--- config.mk ---
export PLATFORM = asap7
export DESIGN_NAME = shader_exec_unit_flat
export DESIGN_NICKNAME = d
export VERILOG_FILES = /design/src/rtl/shader_exec_unit_if.sv /design/src/rtl/shader_exec_unit.sv /design/src/flat_wrapper.sv
export SDC_FILE = /design/constraint.sdc
export NUM_CORES = 2
export LEC_CHECK = 0
export ABC_AREA = 0
export BUFFER_PORTS_ARGS = -buffer_cell BUFx2_ASAP7_75t_R
export CORE_MARGIN = 3
export CORE_UTILIZATION = 40
export CORNER = BC
export CTS_CLUSTER_SIZE = 25
export DETAILED_ROUTE_END_ITERATION = 7
export SYNTH_ARGS = -nofsm -noshare
export SYNTH_HDL_FRONTEND = slang
export SYNTH_SLANG_ARGS = --single-unit
export TNS_END_PERCENT = 100
--- constraint.sdc ---
# times in ps, capacitances in fF
create_clock -name clk -period 870 [get_ports clk]
set_input_delay 130.5 -clock clk [delete_from_list [all_inputs] [get_ports clk]]
set_output_delay 130.5 -clock clk [all_outputs]
set_load 1 [all_outputs]
--- src/rtl/shader_exec_unit_if.sv ---
// shader_exec_unit_if: instruction and result channels of the shader execution stage
interface shader_exec_unit_if #(
    parameter int OPCODE_W = 4,
    parameter int LANES    = 4,
    parameter int LANE_W   = 16
);
    logic                    in_valid;
    logic                    in_ready;
    logic [OPCODE_W-1:0]     in_opcode;
    logic                    in_is_vector;
    logic [LANES*LANE_W-1:0] in_src_a;
    logic [LANES*LANE_W-1:0] in_src_b;
    logic                    acc_clear;
    logic                    out_valid;
    logic                    out_ready;
    logic [LANES*LANE_W-1:0] out_result;
    logic [OPCODE_W-1:0]     out_opcode;
    logic                    out_err;

    modport master (
        output in_valid, in_opcode, in_is_vector, in_src_a, in_src_b, acc_clear, out_ready,
        input  in_ready, out_valid, out_result, out_opcode, out_err
    );

    modport slave (
        input  in_valid, in_opcode, in_is_vector, in_src_a, in_src_b, acc_clear, out_ready,
        output in_ready, out_valid, out_result, out_opcode, out_err
    );
endinterface

--- src/rtl/shader_exec_unit.sv ---
// shader_exec_unit: one-at-a-time ADD/SUB/MUL/MAC lane executor with per-lane accumulators
module shader_exec_unit #(
    parameter int OPCODE_W = 4,
    parameter int LANES    = 4,
    parameter int LANE_W   = 16,
    parameter int MUL_LAT  = 3
) (
    input logic clk,
    input logic rst_n,
    shader_exec_unit_if.slave bus
);
    localparam int CNT_W = $clog2(MUL_LAT);
    localparam logic [OPCODE_W-1:0] OP_ADD = 0;
    localparam logic [OPCODE_W-1:0] OP_SUB = 1;
    localparam logic [OPCODE_W-1:0] OP_MUL = 2;
    localparam logic [OPCODE_W-1:0] OP_MAC = 3;

    typedef enum logic [1:0] {IDLE, EXEC, DONE} state_t;

    state_t                  state, state_next;
    logic [CNT_W-1:0]        cnt;
    logic [OPCODE_W-1:0]     op_q;
    logic                    vec_q;
    logic [LANES*LANE_W-1:0] a_q, b_q;
    logic [LANES*LANE_W-1:0] acc, acc_next;
    logic [LANES*LANE_W-1:0] res_next;
    logic [LANES*LANE_W-1:0] result;
    logic                    err;
    logic                    accept, fin, commit, illegal, long_op;

    assign accept  = (state == IDLE) && bus.in_valid;
    assign fin     = (state == EXEC) && (cnt == '0);
    assign illegal = op_q > OP_MAC;
    assign commit  = fin && (op_q == OP_MAC);
    assign long_op = (bus.in_opcode == OP_MUL) || (bus.in_opcode == OP_MAC);

    assign bus.in_ready   = (state == IDLE);
    assign bus.out_valid  = (state == DONE);
    assign bus.out_result = result;
    assign bus.out_opcode = op_q;
    assign bus.out_err    = err;

    for (genvar i = 0; i < LANES; i++) begin : g_lane
        logic [LANE_W-1:0] a, b, prod, prior, val;
        logic              en;
        assign a     = a_q[i*LANE_W +: LANE_W];
        assign b     = b_q[i*LANE_W +: LANE_W];
        assign prod  = a * b;
        assign en    = vec_q || (i == 0);
        assign prior = bus.acc_clear ? '0 : acc[i*LANE_W +: LANE_W];
        // Per-lane result select; illegal opcodes yield zero
        always_comb begin
            val = '0;
            val = (op_q == OP_ADD) ? a + b :
                  (op_q == OP_SUB) ? a - b :
                  (op_q == OP_MUL) ? prod :
                  (op_q == OP_MAC) ? prior + prod : '0;
        end
        assign res_next[i*LANE_W +: LANE_W] = en ? val : '0;
        assign acc_next[i*LANE_W +: LANE_W] = (commit && en) ? prior + prod : prior;
    end

    // State register
    always_ff @(posedge clk) begin
        if (!rst_n) state <= IDLE;
        else        state <= state_next;
    end

    // Next-state: wait for instruction, count down latency, hold result until taken
    always_comb begin
        state_next = state;
        case (state)
            IDLE:    state_next = bus.in_valid ? EXEC : IDLE;
            EXEC:    state_next = (cnt == '0) ? DONE : EXEC;
            DONE:    state_next = bus.out_ready ? IDLE : DONE;
            default: state_next = IDLE;
        endcase
    end

    // Operand latch, latency counter, result capture and accumulator update
    always_ff @(posedge clk) begin
        if (!rst_n) begin
            op_q   <= '0;
            vec_q  <= 1'b0;
            a_q    <= '0;
            b_q    <= '0;
            cnt    <= '0;
            result <= '0;
            err    <= 1'b0;
            acc    <= '0;
        end else begin
            if (accept) begin
                op_q  <= bus.in_opcode;
                vec_q <= bus.in_is_vector;
                a_q   <= bus.in_src_a;
                b_q   <= bus.in_src_b;
                cnt   <= long_op ? CNT_W'(MUL_LAT - 1) : '0;
            end else if (state == EXEC && cnt != '0) begin
                cnt <= cnt - 1'b1;
            end
            if (fin) begin
                result <= res_next;
                err    <= illegal;
            end
            acc <= acc_next;
        end
    end
endmodule

--- src/flat_wrapper.sv ---
// flat-port wrapper written by rule: the top's interface ports become plain ports
module shader_exec_unit_flat 
#(
    parameter int OPCODE_W = 4,
    parameter int LANES    = 4,
    parameter int LANE_W   = 16,
    parameter int MUL_LAT  = 3
)
  (clk, rst_n, bus_in_valid, bus_in_opcode, bus_in_is_vector, bus_in_src_a, bus_in_src_b, bus_acc_clear, bus_out_ready, bus_in_ready, bus_out_valid, bus_out_result, bus_out_opcode, bus_out_err);
  shader_exec_unit_if #(.OPCODE_W(OPCODE_W), .LANES(LANES), .LANE_W(LANE_W)) bus_i ();
  input logic clk;
  input logic rst_n;
  input wire logic [$bits(bus_i.in_valid)-1:0] bus_in_valid;
  input wire logic [$bits(bus_i.in_opcode)-1:0] bus_in_opcode;
  input wire logic [$bits(bus_i.in_is_vector)-1:0] bus_in_is_vector;
  input wire logic [$bits(bus_i.in_src_a)-1:0] bus_in_src_a;
  input wire logic [$bits(bus_i.in_src_b)-1:0] bus_in_src_b;
  input wire logic [$bits(bus_i.acc_clear)-1:0] bus_acc_clear;
  input wire logic [$bits(bus_i.out_ready)-1:0] bus_out_ready;
  output wire logic [$bits(bus_i.in_ready)-1:0] bus_in_ready;
  output wire logic [$bits(bus_i.out_valid)-1:0] bus_out_valid;
  output wire logic [$bits(bus_i.out_result)-1:0] bus_out_result;
  output wire logic [$bits(bus_i.out_opcode)-1:0] bus_out_opcode;
  output wire logic [$bits(bus_i.out_err)-1:0] bus_out_err;
  assign bus_i.in_valid = bus_in_valid;
  assign bus_i.in_opcode = bus_in_opcode;
  assign bus_i.in_is_vector = bus_in_is_vector;
  assign bus_i.in_src_a = bus_in_src_a;
  assign bus_i.in_src_b = bus_in_src_b;
  assign bus_i.acc_clear = bus_acc_clear;
  assign bus_i.out_ready = bus_out_ready;
  assign bus_in_ready = bus_i.in_ready;
  assign bus_out_valid = bus_i.out_valid;
  assign bus_out_result = bus_i.out_result;
  assign bus_out_opcode = bus_i.out_opcode;
  assign bus_out_err = bus_i.out_err;
  shader_exec_unit #(.OPCODE_W(OPCODE_W), .LANES(LANES), .LANE_W(LANE_W), .MUL_LAT(MUL_LAT)) u_core (.clk(clk), .rst_n(rst_n), .bus(bus_i));
endmodule
Word-level counts from Yosys, hierarchy flattened
Index checks and enable logic that the tools add are counted.
- $add $sub $neg: 13
- multiply operators: 4
- magnitude comparators: 1
- eq/ne operators: 7
- multiplexer cells: 34
- reductions and logical operators: 11
- operators with widths (cell ; number):
    two-way mux 16 bit ; 27
    adder 16 bit ; 8
    multiplier 16 x 16 -> 16 bit ; 4
    subtractor 16 bit ; 4
    equality test 4 x 2 -> 1 bit, second input constant ; 4
    two-way mux 2 bit ; 5
    one-hot mux 2 bit (3 select lines) ; 1
    logical AND 1 bit ; 5
    equality test 4 x 1 -> 1 bit, second input constant ; 1
    > comparator 4 x 2 -> 1 bit, second input constant ; 1
    zero test 2 bit ; 2
    zero test 4 bit ; 1
    nonzero test 2 bit ; 2
    equality test 2 x 1 -> 1 bit, second input constant ; 1
    equality test 2 bit, second input constant ; 1
    subtractor 2 x 1 -> 2 bit, second input constant ; 1
    logical OR 1 bit ; 1
    two-way mux 1 bit ; 1
- flip-flop bits (word level): 266
- bits of input ports: 138
- output and inout bits: 71
- logic and storage cells: 79

Depth between registers and ports, before layout
- depth after elaboration: 7
- mapped depth: 33
- gate-level depth less buffers: 29

Worst setup path before layout
No wires, ideal clock.
- path kind: reg-to-reg
- start point: register u_core.a_q[1]
- end point: register u_core.result[15], in the netlist u_core.bus.out_result[15]
- library setup time: 10.1 ps
- data arrival time: 859.5 ps
- required time: 859.9 ps
- setup slack: 0.5 ps
- stages on the path, launching flop included: 33
- buffers on the path: 3
- period minus slack after synthesis: 869.5 ps
- cells stage by stage: DFFHQNx1 > BUFx2 > BUFx2 > BUFx2 > OR2x2 > FAx1 > AND3x1 > OA21x2 > AO21x1 > AO32x1 > XOR2x2 > XOR2x2 > FAx1 > FAx1 > INVx1 > AO221x1 > AOI21x1 > OR2x2 > OA21x2 > OAI21x1 > NAND2x1 > FAx1 > OA21x2 > MAJx2 > NOR3x1 > AO221x1 > OA21x2 > OA21x2 > AO32x1 > XNOR2x2 > XNOR2x2 > AO21x1 > OA211x2
- word-level cells in the longest chain between the ends: 6
- elaborated cells on any way between the ends: 8
- those cells by class: add/sub (3); mul (1); mux (4)
- ends and longest elaborated chain (what ; line ; RTL):
    from (decl) ; shader_exec_unit.sv:24 ; logic [LANES*LANE_W-1:0] a_q, b_q;
    from (signal assigned) ; shader_exec_unit.sv:95 ; a_q <= bus.in_src_a;
    multiplier 16 x 16 -> 16 bit ; shader_exec_unit.sv:48 ; assign prod = a * b;
    adder 16 bit ; shader_exec_unit.sv:57 ; (op_q == OP_MAC) ? prior + prod : '0;
    two-way mux 16 bit ; shader_exec_unit.sv:57 ;
    two-way mux 16 bit ; shader_exec_unit.sv:56 ; (op_q == OP_MUL) ? prod :
    two-way mux 16 bit ; shader_exec_unit.sv:55 ; (op_q == OP_SUB) ? a - b :
    two-way mux 16 bit * ; shader_exec_unit.sv:54 ; val = (op_q == OP_ADD) ? a + b :
    to (signal assigned) ; shader_exec_unit.sv:102 ; result <= res_next;
    to (decl) ; shader_exec_unit.sv:27 ; logic [LANES*LANE_W-1:0] result;
Every way passes the cells marked *; elsewhere a longest branch is shown, timed or not.
A chain may end at the register's enable or synchronous reset.

Worst setup path after layout
- start point: register u_core.a_q[2]
- end point: register u_core.result[15], in the netlist u_core.bus.out_result[15]
Same word-level chain as after synthesis.

==> key figures <==
Floorplan
  – Die height: roughly 42 µm
  – Die width: 41.9 µm
  – Boundary Pins: 209
  – Row cnt: around 130
  – Core area: 1280 µm²
  – Die ar.: ~1800 µm²
  – Initial Util: 0.403

Clock network
  – Worst-Skew Late Latency: 70 ps
  – Cts repair resizes: 0
  – CTS buffer count: 17
  – H-Tree Level Count: 1
  – CTS Hold Buffers Added: 0
  – Clock sink count: about 270
  – CTS root buffer: BUFx8
  – CTS tree: built
  – Worst-path clk slew: around 13 ps
  – Deepest clock path buffer count: 3
  – Post-CTS Setup Inserts: 0

Timing
  – Final setup viols: 0
  – RSZ-0062 raised after global routing: no
  – Slew at the pin closest to its max-slew limit: 279 ps
  – Slew Limit Fails: 0
  – Minimum clock period: 817 ps
  – Final worst path period share: 0.939
  – Final Skew: 6.72 ps
  – F_max: 1.22 GHz
  – Final Hold Violating Endpoints: 0
  – Max_slew headroom: 0.129
  – Setup TNS: 0 ps

GRT
  – Largest net degree at the start of global routing: between 100 and 150
  – Overflow after GRT: 0
  – Global-route wire length before repair: 19.9 mm
  – Vias in the first global route: 32,700
  – Overall Global Routing Usage: 0.0901

Critical path
  – CP Launch Type: register
  – Crit path kind: register to register
  – Crit-path max FO: 17
  – Slowest stage cell, crit path: FAx1
  – CP Data Arrival Time: 883 ps
  – Crit path required time: roughly 940 ps
  – Crit path buffers/inverters: 2
  – Element type at the critical path end: register
  – CP max stage delay: 71 ps
  – Delay-heaviest family, CP: adder cells

Synth
  – Combinational family with the most area after synthesis: simple AND/OR/NAND/NOR gates
  – Share of async-settable or async-resettable flops after synthesis: 0
  – Simple-gate share of the synthesized area: 0.200
  – Synthesis warning total: 1
  – #FFs+latches synth: 266
  – Top_reg_cell synth: DFFHQNx1
  – Post-synthesis sequential area ratio: 0.151
  – Synth top area share: 0.151
  – Mapped Area: between 500 and 600 µm²
  – Syn Area/Cell: 0.119 µm²
  – Compound-Gate Fraction of Synth Area: 0.180
  – Biggest area consumer among synthesized cells: DFFHQNx1
  – XOR/XNOR Fraction of Synth Area: 0.176
  – Adder-Cell Fraction of Synth Area: 0.191
  – Syn nets: 4,830
  – Top cells by area, synth: DFFHQNx1, FAx1, XNOR2x2
  – Synth Instances: 4,345
  – Unique cell type count in the Yosys netlist: 48

Final layout
  – Number of antenna diodes: 0
  – Share of post-route cells with drive strength above 1: 0.424
  – Fillers: ~6,600
  – Fin area: about 530 µm²
  – Non-filler cells, final: 4,669
  – Area Growth Syn to Fin: 2.94%
  – Final Net Count: slightly below 5,000

Route
  – Wire length on M3: approximately 6.7 mm
  – Post-route antenna net violation count: 0
  – DRT M2 WL: 5.30 mm
  – Initial drt markers: 995
  – DR vias/cell: 7.77
  – Drt drc: 0
  – WL per Instance: 2.90 µm
  – Vias after detailed routing: 36,300
  – Final wirelength: roughly 14 mm
  – 1st-pass router iterations: 4
  – Uppermost routed layer: M5
  – M4 WL post-DR: roughly 1.3 mm

Power and ir drop
  – Worst VDD drop: 0.00196 V
  – Leak: 383 nW
  – Pwr Density: ~5000 nW/µm²

Min path
  – Hold WC Path Type: register to register

Flow run
  – Max-cap violation count: 0

Place
  – Placed Cells incl. Taps: approximately 4,600
  – PortBufs: 208
  – Dpl cell area: 523 µm²
  – DP Wirelength: around 10 mm
  – RD Place Congestion: 0.595

Outcome
  – Status: completed
[metal layers]
layer | up-vias | global-route usage
M7 | - | 0
M6 | 0 | 0
M5 | 0 | 0.0109
M4 | 154 | 0.0252
M3 | 1788 | 0.186
M2 | 21300 | 0.212
M1 | 13100 | -
[synthesized netlist by cell type, drive strengths merged, types with 16 or more instances]
master	instances
NOR2	562
OA21	125
MAJ	211
AND2	191
XOR2	162
OR2	165
OR3	53
AO222	16
AOI21	22
OAI21	26
AO21	232
OR4	20
NAND2	115
XNOR2	403
AO22	32
OA211	220
FA	347
AND3	40
OA222	21
BUF	311
INV	674
AO221	46
DFFHQN	266
OAI22	17
[report_power, final]
| part | switching [mW] | leakage [nW] | internal, mW | total (mW) |
|---|---|---|---|---|
| Combinational | 0.803 | 333 | 0.843 | 1.65 |
| Sequential | 0.0942 | 43.3 | 0.505 | 0.599 |
| Clock | 0.183 | 7.21 | 0.233 | 0.417 |
| Total | 1.08 | 383 | 1.58 | 2.66 |
[placed cells by master, fill, tap and decap left out, types with 53 or more instances in the layout]
cell / Yosys / routed
NAND2x1: 115 / 114
AO21x1: 231 / 231
BUFx2: 296 / 209
AND2x2: 191 / 191
DFFHQNx1: 266 / 266
OA211x2: 220 / 220
FAx1: 347 / 347
OR3x1: 53 / 53
INVx1: 673 / 673
XNOR2x2: 397 / 397
BUFx3: 8 / 65
MAJx2: 211 / 211
OR2x2: 165 / 165
XOR2x2: 158 / 158
NOR2x1: 560 / 560
OA21x2: 125 / 125
[registers in the layout, indices dropped and copies added (netlist names)]
signal	cells
u_core.a_q	64
u_core.acc	64
u_core.b_q	64
u_core.bus.out_result	64
u_core.bus.out_opcode	4
u_core.cnt	2
u_core.state	2
u_core.bus.out_err	1
u_core.g_lane.en	1
[cell type report]
cell class                      instances  area (µm²)  area share
Clock buffer                           26        7.17      0.0135
Clock inverter                          2       0.146    0.000275
Inverter                              674        29.5      0.0556
Multi-Input combinational cell       3094         385       0.726
Sequential cell                       266        77.6       0.146
Tap cell                              331        9.65      0.0182
Timing Repair Buffer                  276        21.3      0.0402
[path summary, 6_finish.rpt]
kind,from,endpoint,slack (ps),depth (start not counted)
worst max-delay path,u_core.a_q[2],u_core.bus.out_result[15],53,28
worst min-delay path,u_core.cnt[1],u_core.state[0],46,1
worst max register to register,u_core.a_q[2],u_core.bus.out_result[15],53,28
worst min register to register,u_core.cnt[1],u_core.state[0],46,1
[logic make-up (layout without fill, tap and decap cells)]
| family | after synthesis | after routing |
|---|---|---|
| DFF | 266 | 266 |
| buffers and inverters | 985 | 978 |
| AOI/OAI and AO/OA | 807 | 807 |
| adders and majority gates | 558 | 558 |
| and+or+nand+nor | 1164 | 1164 |
| xor gates and xnor gates | 565 | 565 |
[metrics by stage]
stage          worst slack (ps)   util  hold slack [ps]  power, mW
6_report                   53.1  0.415             45.7       2.66
5_1_grt                    26.0  0.415             47.3       2.75
4_1_cts                    32.6  0.415             45.6       2.67
3_5_place_dp               28.9  0.409             45.4       2.26
3_3_place_gp               38.3  0.409             45.0       2.25
2_1_floorplan             0.454      -             43.8       2.08
[worst reg2reg max path, delay by kind of cell, from the launching register on]
family | cells | stage delay (ps)
adder cells (fa/ha/maj) | 7 | 312
XOR/XNOR | 5 | 138
buffers and inverters | 2 | 53
flip-flops | 1 | 38
AO/OA/AOI/OAI | 10 | 193
AND/OR/NAND/NOR | 4 | 83
Power figures use the tool's default switching activity.
